--- config.mk ---
export PLATFORM = asap7
export DESIGN_NAME = id_ex_skid_stage
export DESIGN_NICKNAME = d
export VERILOG_FILES = /design/src/rtl/id_ex_skid_stage.sv
export SDC_FILE = /design/constraint.sdc
export NUM_CORES = 1
export LEC_CHECK = 0
export BUFFER_PORTS_ARGS = -buffer_cell BUFx2_ASAP7_75t_R
export CAP_MARGIN = 20
export CORE_MARGIN = 1
export CORE_UTILIZATION = 60
export CORNER = WC
export DETAILED_ROUTE_END_ITERATION = 10
export PLACE_DENSITY_LB_ADDON = 0.1
export REMOVE_ABC_BUFFERS = 1
export SYNTH_ARGS = -nofsm -noshare
export SYNTH_HDL_FRONTEND = slang
export SYNTH_SLANG_ARGS = --single-unit
--- constraint.sdc ---
# times in ps, capacitances in fF
create_clock -name clk -period 933 [get_ports clk]
set_input_delay 186.6 -clock clk [delete_from_list [all_inputs] [get_ports clk]]
set_output_delay 186.6 -clock clk [all_outputs]
set_load 2 [all_outputs]
--- src/rtl/id_ex_skid_stage.sv ---
// id_ex_skid_stage: ID/EX pipeline register with valid/ready handshake, 2-entry skid buffer,
// synchronous flush and a saturating stall-cycle counter.
module id_ex_skid_stage #(
    parameter int DATA_W  = 32,
    parameter int RADDR_W = 5,
    parameter int ALUOP_W = 3,
    parameter int CNT_W   = 16
) (
    input  logic               clk,
    input  logic               rst,
    input  logic               flush,
    input  logic               in_valid,
    output logic               in_ready,
    input  logic [DATA_W-1:0]  in_rd1,
    input  logic [DATA_W-1:0]  in_rd2,
    input  logic [DATA_W-1:0]  in_imm,
    input  logic [ALUOP_W-1:0] in_aluop,
    input  logic               in_data_s,
    input  logic               in_we,
    input  logic [RADDR_W-1:0] in_wsel,
    output logic               out_valid,
    input  logic               out_ready,
    output logic [DATA_W-1:0]  out_rd1,
    output logic [DATA_W-1:0]  out_rd2,
    output logic [DATA_W-1:0]  out_imm,
    output logic [ALUOP_W-1:0] out_aluop,
    output logic               out_data_s,
    output logic               out_we,
    output logic [RADDR_W-1:0] out_wsel,
    output logic [CNT_W-1:0]   stall_cnt
);
    localparam int PW = 3 * DATA_W + ALUOP_W + 2 + RADDR_W;
    logic [PW-1:0]    w_in;
    logic [PW-1:0]    r_main;
    logic [PW-1:0]    r_skid;
    logic             r_main_valid;
    logic             r_skid_valid;
    logic [CNT_W-1:0] r_stall_cnt;
    logic             w_in_fire;
    logic             w_out_fire;
    logic             w_main_free;
    logic             w_main_we;
    assign w_in        = {in_rd1, in_rd2, in_imm, in_aluop, in_data_s, in_we, in_wsel};
    assign in_ready    = ~r_skid_valid;
    assign w_in_fire   = in_valid & in_ready;
    assign w_out_fire  = r_main_valid & out_ready;
    assign w_main_free = ~r_main_valid | w_out_fire;
    assign {out_rd1, out_rd2, out_imm, out_aluop, out_data_s, w_main_we, out_wsel} = r_main;
    assign out_valid   = r_main_valid;
    assign out_we      = w_main_we & r_main_valid;
    assign stall_cnt   = r_stall_cnt;
    // skid never coexists with an accepted input, so the skid-to-main move and in_fire are exclusive
    always_ff @(posedge clk) begin
        if (rst) begin
            r_main_valid <= 1'b0;
            r_skid_valid <= 1'b0;
            r_main       <= '0;
            r_skid       <= '0;
            r_stall_cnt  <= '0;
        end else if (flush) begin
            r_main_valid <= 1'b0;
            r_skid_valid <= 1'b0;
            r_main       <= '0;
            r_skid       <= '0;
        end else begin
            if (w_main_free) begin
                r_main_valid <= r_skid_valid | w_in_fire;
                r_skid_valid <= 1'b0;
                if (r_skid_valid)
                    r_main <= r_skid;
                else if (w_in_fire)
                    r_main <= w_in;
            end else if (w_in_fire) begin
                r_skid_valid <= 1'b1;
                r_skid       <= w_in;
            end
            if (r_main_valid && !out_ready && r_stall_cnt != '1)
                r_stall_cnt <= r_stall_cnt + CNT_W'(1);
        end
    end
endmodule

Yosys cells after proc, flatten, opt, wreduce, memory -nomap -nowiden
Cells that the tools add are included.
{ "totals": {"reg_bits": 230, "elab_cells": 27, "mem_bits_ro": 0, "latch_bits": 0, "mem_bits_rw": 0, "output_inout_bits": 124, "memories": 0} }
{ "classes": {"n_lt_le_gt_ge": 0, "n_mux": 2, "mul": 0, "addsub": 1, "div": 0, "n_eq_ne": 1, "bitwise": 9, "shifts": 0, "reduce_logical": 9} }
{ "op_table": {"columns": ["op", "count"], "rows": [
  ["$mux 106", 2],
  ["$add 16x1->16 const B", 1],
  ["$ne 16x16->1 const B", 1],
  ["$reduce_and 2->1", 3],
  ["$not 1->1", 4],
  ["$and 1x1->1", 3],
  ["$reduce_or 3->1", 1],
  ["$logic_and 1x1->1", 2],
  ["$or 1x1->1", 2],
  ["$reduce_bool 2->1", 1],
  ["$reduce_or 2->1", 1],
  ["$logic_not 1->1", 1]
]} }

Logic depth before layout (Yosys ltp)
Gate-level depths: netlist of the first run.
{ "logic_depth": {"word_depth": 4, "depth_mapped": 9, "ltp_nobuf": 5} }

Worst setup path after synthesis of the first run
Ideal clock, no wire load.
{ "synth_path": {"path_type": "input -> register", "startpoint": "in in_valid", "endpoint": "reg r_skid[100]", "n_path_buf": 4, "arrival_ps": 473.8, "required_time_ps": 905.4, "path_stages": 8, "slack_ps": 431.7, "cell_sequence": "INVx1 > OR4x1 > BUFx2 > BUFx3 > BUFx2 > NAND2x1 > OA211x2 > BUFx2"} }
{ "synth_between": {"elab_chain_len": 2} }
{ "synth_lines": {"columns": ["element", "line", "rtl"], "rows": [
  ["from (decl)", "12", "input logic in_valid,"],
  ["$and 1x1->1", "45", "assign w_in_fire = in_valid & in_ready;"],
  ["$reduce_and 2->1 (no line)", null, null],
  ["to (signal assigned)", "75", "r_skid <= w_in;"],
  ["to (decl)", "35", "logic [PW-1:0] r_skid;"]
]} }
Every way passes these cells.
A chain may end at the register's enable or synchronous reset.

Worst setup path in the final report of the first run
{ "layout_path": {"startpoint": "reg r_skid_valid", "endpoint": "out in_ready"} }
{ "layout_between": {"elab_chain_len": 1} }
{ "layout_lines": {"columns": ["element", "line", "rtl"], "rows": [
  ["from (decl)", "37", "logic r_skid_valid;"],
  ["from (signal assigned)", "56", "r_skid_valid <= 1'b0;"],
  ["from (signal assigned)", "62", "r_skid_valid <= 1'b0;"],
  ["from (signal assigned)", "68", "r_skid_valid <= 1'b0;"],
  ["$not 1->1", "44", "assign in_ready = ~r_skid_valid;"],
  ["to (decl)", "13", "output logic in_ready,"]
]} }
Every way passes these cells.

==> results.sh, run 1 <==
export IMPL_netSwitchingFraction=0.220
export IMPL_cts_sinks=230
export IMPL_grt_max_degree=110
export IMPL_vias=10113
export IMPL_ant_nets=0
export IMPL_cts_tree="built"
export IMPL_cts_root_buf="BUFx4"
export IMPL_clk_path_buf_depth=3
export IMPL_cts_resized=0
export IMPL_syn2layout_area_growth_pct=-0.720
export IMPL_holdCritStartpoint="rst"
export IMPL_r2r_cells=5
export IMPL_cp_required_ps=746
export IMPL_worstPathArrival_ps=426
export IMPL_wire_per_inst_um=1.87
export IMPL_p_leak_uw=2.18
export IMPL_comb_power_share=0.100
export IMPL_drive_gt1_frac=0.393
export IMPL_yosys_area_top_type_share=0.390
export IMPL_hold_depth=2
export IMPL_p_sw_uw=108
export IMPL_synth_warnings=1
export IMPL_fp_dieW_um=18.9
export IMPL_crit_path_start_kind="register"
export IMPL_wl_m4_um=237
export IMPL_setup_viol=0
export IMPL_fin_skew_ps=12.2
export IMPL_rsz0062_at_grt="false"
export IMPL_via_per_inst=6.85
export IMPL_end_kind="output pin"
export IMPL_first_pass_iters=4
export IMPL_crit_fanout=46
export IMPL_r2r_start="r_skid_valid$_SDFFE_PP0P_"
export IMPL_hp_class="primary input to register"
export IMPL_ioPinCount=235
export IMPL_finalWirelength_mm=2.76
export IMPL_gp_congestion=0.541
export IMPL_dr_wl_m3_mm=1.22
export IMPL_syn_area_um2=172
export IMPL_status="completed"
export IMPL_p_seq_frac=0.495
export IMPL_slew_headroom=0.00320
export IMPL_nets=1442
export IMPL_syn_mean_instance_area_um2=0.117
export IMPL_wl_m2_mm=1.13
export IMPL_path_class="register to output pin"
export IMPL_cts_reportedPaths_clkPinSlew_ps=24
export IMPL_min_period_ps=612
export IMPL_timing_final_crit_share=0.656
export IMPL_finalHoldViolCount=0
export IMPL_yosysTopAreaCell="DFFHQNx1"
export IMPL_clock_latency_ps=143
export IMPL_ys_seq_area_frac=0.390
export IMPL_rows=62
export IMPL_grt_pass1_wl_mm=4.45
export IMPL_grt_use_total=0.0905
export IMPL_crit_slowest_cell="DFFHQNx3"
export IMPL_max_freq_ghz=1.63
export IMPL_start_util=0.608
export IMPL_p_clk_frac=0.405
export IMPL_numCtsBuffers=29
export IMPL_holdWs_ps=64.4
export IMPL_synth_seq_cells=230
export IMPL_num_antenna_cells=0
export IMPL_htree_num_levels=1
export IMPL_grt_ovfl_total=0
export IMPL_tns_ps=0
export IMPL_ir_worst_vdd_mv=1.26
export IMPL_drv_cap=0
export IMPL_grt_pass1_vias=9387
export IMPL_route_detailed_drc=0
export IMPL_intPower_uw=380
export IMPL_drt_first_iter_violations=355
export IMPL_worstReg2RegEnd="r_skid[27]$_SDFFE_PP0P_"
export IMPL_port_buffers=234
export IMPL_post_cts_setup_buffers=0
export IMPL_cp_cell_sequence="BUFx2"
export IMPL_min_to="stall_cnt[11]$_SDFFE_PP0P_"
export IMPL_path_delay_family="flip-flops"
export IMPL_drv_slew=0
export IMPL_p_per_area_nw_per_um2=2870
export IMPL_synthTopCellsByArea="DFFHQNx1 (39%), BUFx2 (17%), OA211x2 (15%)"
export IMPL_synth_distinct_cells=24
export IMPL_synthCells=1473
export IMPL_core_um2=283
export IMPL_reg2reg_slack_ps=337
export IMPL_hold_buffers=0
export IMPL_detailed_place_hpwl_mm=1.81
export IMPL_tightest_slew_ps=319
export IMPL_die_area_um2=358
export IMPL_dieHeight_um=18.9
export IMPL_path_buf_inv=1
export IMPL_slowest_delay_ps=199
==> worst register-to-register path, stage by stage (launching register included) <==
cell and delay (ps):
DFFHQNx3 190, INVx1 37, OR4x1 92, BUFx6f 77, NAND2x1 123, OA211x2 48
==> placed cells by master, fill, tap and decap left out, types with 2 or more instances in the layout <==
cell	count
BUFx10	6
OR3x1	4
BUFx4	3
AO21x1	110
OR4x1	6
OR5x2	2
OA21x2	2
BUFx8	26
INVx1	126
AOI21x1	2
BUFx2	245
AOI211x1	2
OAI21x1	6
OA211x2	217
BUFx5	6
DFFHQNx1	229
NAND2x1	215
AND2x2	4
BUFx6f	2
XNOR2x2	3
NOR2x1	114
BUFx4f	8
AND3x1	6
OR2x4	2
==> layout make-up <==
class,count,area [µm²]
tap,124,3.62
sequential,230,67.1
clock buffer,52,7.67
timing repair buffer,245,18.3
inverter,126,5.51
multi-input combinational,699,68.6
fill,1603,112
==> how the worst max path moves through the flow <==
stage          slack [ps]                 startpoint                      end  cells after the start
2_1_floorplan       -1648  r_skid_valid$_SDFFE_PP0P_   r_main[0]$_SDFFE_PP0P_                      2
3_3_place_gp          376                   in_valid  r_skid[73]$_SDFFE_PP0P_                      6
3_5_place_dp          373                   in_valid  r_skid[27]$_SDFFE_PP0P_                      6
4_1_cts               315  r_skid_valid$_SDFFE_PP0P_                 in_ready                      1
5_1_grt               296  r_skid_valid$_SDFFE_PP0P_                 in_ready                      1
6_report              321  r_skid_valid$_SDFFE_PP0P_                 in_ready                      1
==> stage by stage <==
stage / util / setup slack (ps) / instances / total power (µW) / cell area [µm²]
3_5_place_dp: 0.576 / 373 / 1424 / 299 / 163
3_3_place_gp: 0.576 / 376 / 1424 / 299 / 163
5_1_grt: 0.603 / 296 / 1476 / 504 / 171
6_report: 0.603 / 321 / 1476 / 490 / 171
4_1_cts: 0.603 / 315 / 1476 / 494 / 171
2_1_floorplan: - / -1648 / 1055 / 300 / 141
==> power by group through the flow <==
stage / sequential (µW) / combinational [µW] / clock [µW]
2_1_floorplan: 250 / 49.4 / 0
3_3_place_gp: 250 / 49.0 / 0
3_5_place_dp: 250 / 49.1 / 0
4_1_cts: 243 / 49.3 / 202
5_1_grt: 243 / 52.0 / 209
6_report: 243 / 49.1 / 198
==> synthesized netlist by cell type (all sizes together) <==
library cell  number
AO21             111
AND3               6
NAND2            215
NOR2             114
AOI211             2
OR4                7
BUF              418
OR5                2
OR3                4
DFFHQN           230
AND2               5
XNOR2              4
OA21               2
OR2                2
INV              126
AOI21              2
OA211            217
OAI21              6
==> flip-flops by register name, summed over array words and instances, names as in the netlist <==
register / count
r_skid: 106
r_main: 106
stall_cnt: 16
out_valid: 1
r_skid_valid: 1
==> layer usage <==
layer | part of all wire | vias to the layer above | track usage
M1 | - | 4198 | -
M2 | 0.41 | 5241 | 0.217
M3 | 0.44 | 507 | 0.164
M4 | 0.086 | 167 | 0.0312
M5 | 0.062 | 0 | 0.0343
M6 | 0 | 0 | 0
M7 | 0 | - | 0
==> kinds of logic after synthesis <==
group                     share of synthesized area
buffers and inverters                         0.211
and+or+nand+nor                               0.182
AOI/OAI and AO/OA                             0.212
DFF                                           0.390
xor gates and xnor gates                    0.00382
Power figures use the tool's default switching activity.
==> run 2: changes to the inputs <==
--- a/config.mk
+++ b/config.mk
@@ -8,7 +8,7 @@
 export BUFFER_PORTS_ARGS = -buffer_cell BUFx2_ASAP7_75t_R
 export CAP_MARGIN = 20
 export CORE_MARGIN = 1
-export CORE_UTILIZATION = 60
+export CORE_UTILIZATION = 57
 export CORNER = WC
 export DETAILED_ROUTE_END_ITERATION = 10
 export PLACE_DENSITY_LB_ADDON = 0.1
==> constraint.sdc (replaced) <==
# times in ps, capacitances in fF
create_clock -name clk -period 590 [get_ports clk]
set_input_delay 118 -clock clk [delete_from_list [all_inputs] [get_ports clk]]
set_output_delay 118 -clock clk [all_outputs]
set_load 2 [all_outputs]
==> run 2 against run 1 <==
  * Global-route usage down 0.11 points
  * Critical path type unchanged
  * Clock power up 43%
  * Sequential share of layout area down 0.060 points
==> results.sh, run 2 (same netlist as run 1, synthesis figures left out) <==
export IMPL_rsz0062_at_grt="false"
export IMPL_min_period_ps=529
export IMPL_fin_skew_ps=11.5
export IMPL_detailed_place_hpwl_mm=1.90
export IMPL_first_pass_iters=4
export IMPL_wire_per_inst_um=1.89
export IMPL_syn2layout_area_growth_pct=-0.568
export IMPL_hp_class="primary input to register"
export IMPL_grt_ovfl_total=0
export IMPL_drv_cap=0
export IMPL_ioPinCount=235
export IMPL_setup_viol=0
export IMPL_drv_slew=0
export IMPL_p_leak_uw=2.18
export IMPL_core_um2=300
export IMPL_tns_ps=0
export IMPL_via_per_inst=6.89
export IMPL_cp_required_ps=472
export IMPL_p_per_area_nw_per_um2=4350
export IMPL_rows=64
export IMPL_path_class="register to output pin"
export IMPL_vias=10273
export IMPL_route_detailed_drc=0
export IMPL_numCtsBuffers=29
export IMPL_ant_nets=0
export IMPL_layout_commonest_cell="BUFx2"
export IMPL_crit_path_start_kind="register"
export IMPL_cts_sinks=230
export IMPL_grt_pass1_vias=9684
export IMPL_gp_congestion=0.529
export IMPL_clock_latency_ps=143
export IMPL_crit_fanout=46
export IMPL_cts_reportedPaths_clkPinSlew_ps=23
export IMPL_die_area_um2=375
export IMPL_ir_worst_vdd_mv=1.62
export IMPL_cts_tree="built"
export IMPL_drt_first_iter_violations=234
export IMPL_end_kind="output pin"
export IMPL_cts_root_buf="BUFx4"
export IMPL_port_buffers=234
export IMPL_fp_dieW_um=19.4
export IMPL_nets=1452
export IMPL_grt_max_degree=88
export IMPL_clk_path_buf_depth=3
export IMPL_tightest_slew_ps=217
export IMPL_worst_slack_ps=61.1
export IMPL_post_place_ws_ps=127
export IMPL_final_cell_mix="BUFx2 (256), DFFHQNx1 (229), OA211x2 (217), NAND2x1 (215), INVx1 (126)"
export IMPL_slew_headroom=0.322
export IMPL_htree_num_levels=1
export IMPL_grt_pass1_wl_mm=4.48
export IMPL_timing_final_crit_share=0.896
export IMPL_worstPathArrival_ps=411
export IMPL_status="completed"
export IMPL_grt_use_total=0.0894
export IMPL_start_util=0.574
export IMPL_drive_gt1_frac=0.397
export IMPL_finalHoldViolCount=0
export IMPL_finalWirelength_mm=2.82
export IMPL_dieHeight_um=19.4
export IMPL_num_antenna_cells=0
export IMPL_holdWs_ps=22.9
export IMPL_max_freq_ghz=1.89
export IMPL_cts_resized=0
==> run 2: cell types whose count changed in the layout (fill, tap and decap cells not counted) <==
cell    change
BUFx4f      -2
INVx3       +1
BUFx3       +3
BUFx5       -1
BUFx2      +11
BUFx6f      +4
BUFx10      -6
==> run 2: final cells by class <==
class	count	area [µm²]
Clock inverter	1	0.0729
Inverter	126	5.51
Timing Repair Buffer	255	19.3
Clock buffer	51	6.72
Tap cell	128	3.73
Fill cell	1686	129
Sequential cell	230	67.1
Multi-Input combinational cell	699	68.6
==> run 2: final timing paths <==
path / startpoint / endpoint / slack [ps] / depth (start not counted)
max: r_skid_valid$_SDFFE_PP0P_ / in_ready / 61 / 2
min: rst / stall_cnt[11]$_SDFFE_PP0P_ / 23 / 3
max reg2reg: r_skid_valid$_SDFFE_PP0P_ / r_main[3]$_SDFFE_PP0P_ / 121 / 5
min reg2reg: stall_cnt[11]$_SDFFE_PP0P_ / stall_cnt[11]$_SDFFE_PP0P_ / 94 / 1
==> run 2: report_power, final <==
part | leakage, µW | switching, µW | total, µW | internal [µW]
registers | 0.596 | 6.88 | 383 | 376
logic | 1.46 | 38.0 | 76.8 | 37.3
clock network | 0.118 | 125 | 284 | 159
==> run 2: worst max-delay path, stage by stage, from the launching register on <==
cell	delay (ps)
DFFHQNx3	125
BUFx6f	63
BUFx2	58
==> run 2: routing by layer <==
metal	GRT usage	wire (µm)	up-vias
M7	0	0	-
M6	0	0	0
M5	0.0266	139	0
M4	0.0324	296	161
M3	0.167	1240	547
M2	0.213	1150	5348
M1	-	-	4217
==> run 2: what timing repair did <==
action	in CTS	in global routing
hold buffers	1	0
endpoints found under the hold margin	2	0
setup buffers	0	0
==> run 2: through the flow <==
stage | power (µW) | utilization | area (µm²) | std cells
final | 744 | 0.571 | 171 | 1490
after detailed placement | 472 | 0.548 | 164 | 1437
after floorplan | 473 | - | 141 | 1055
after CTS | 749 | 0.571 | 171 | 1490
after global routing | 767 | 0.571 | 171 | 1490
after global placement | 472 | 0.548 | 164 | 1437
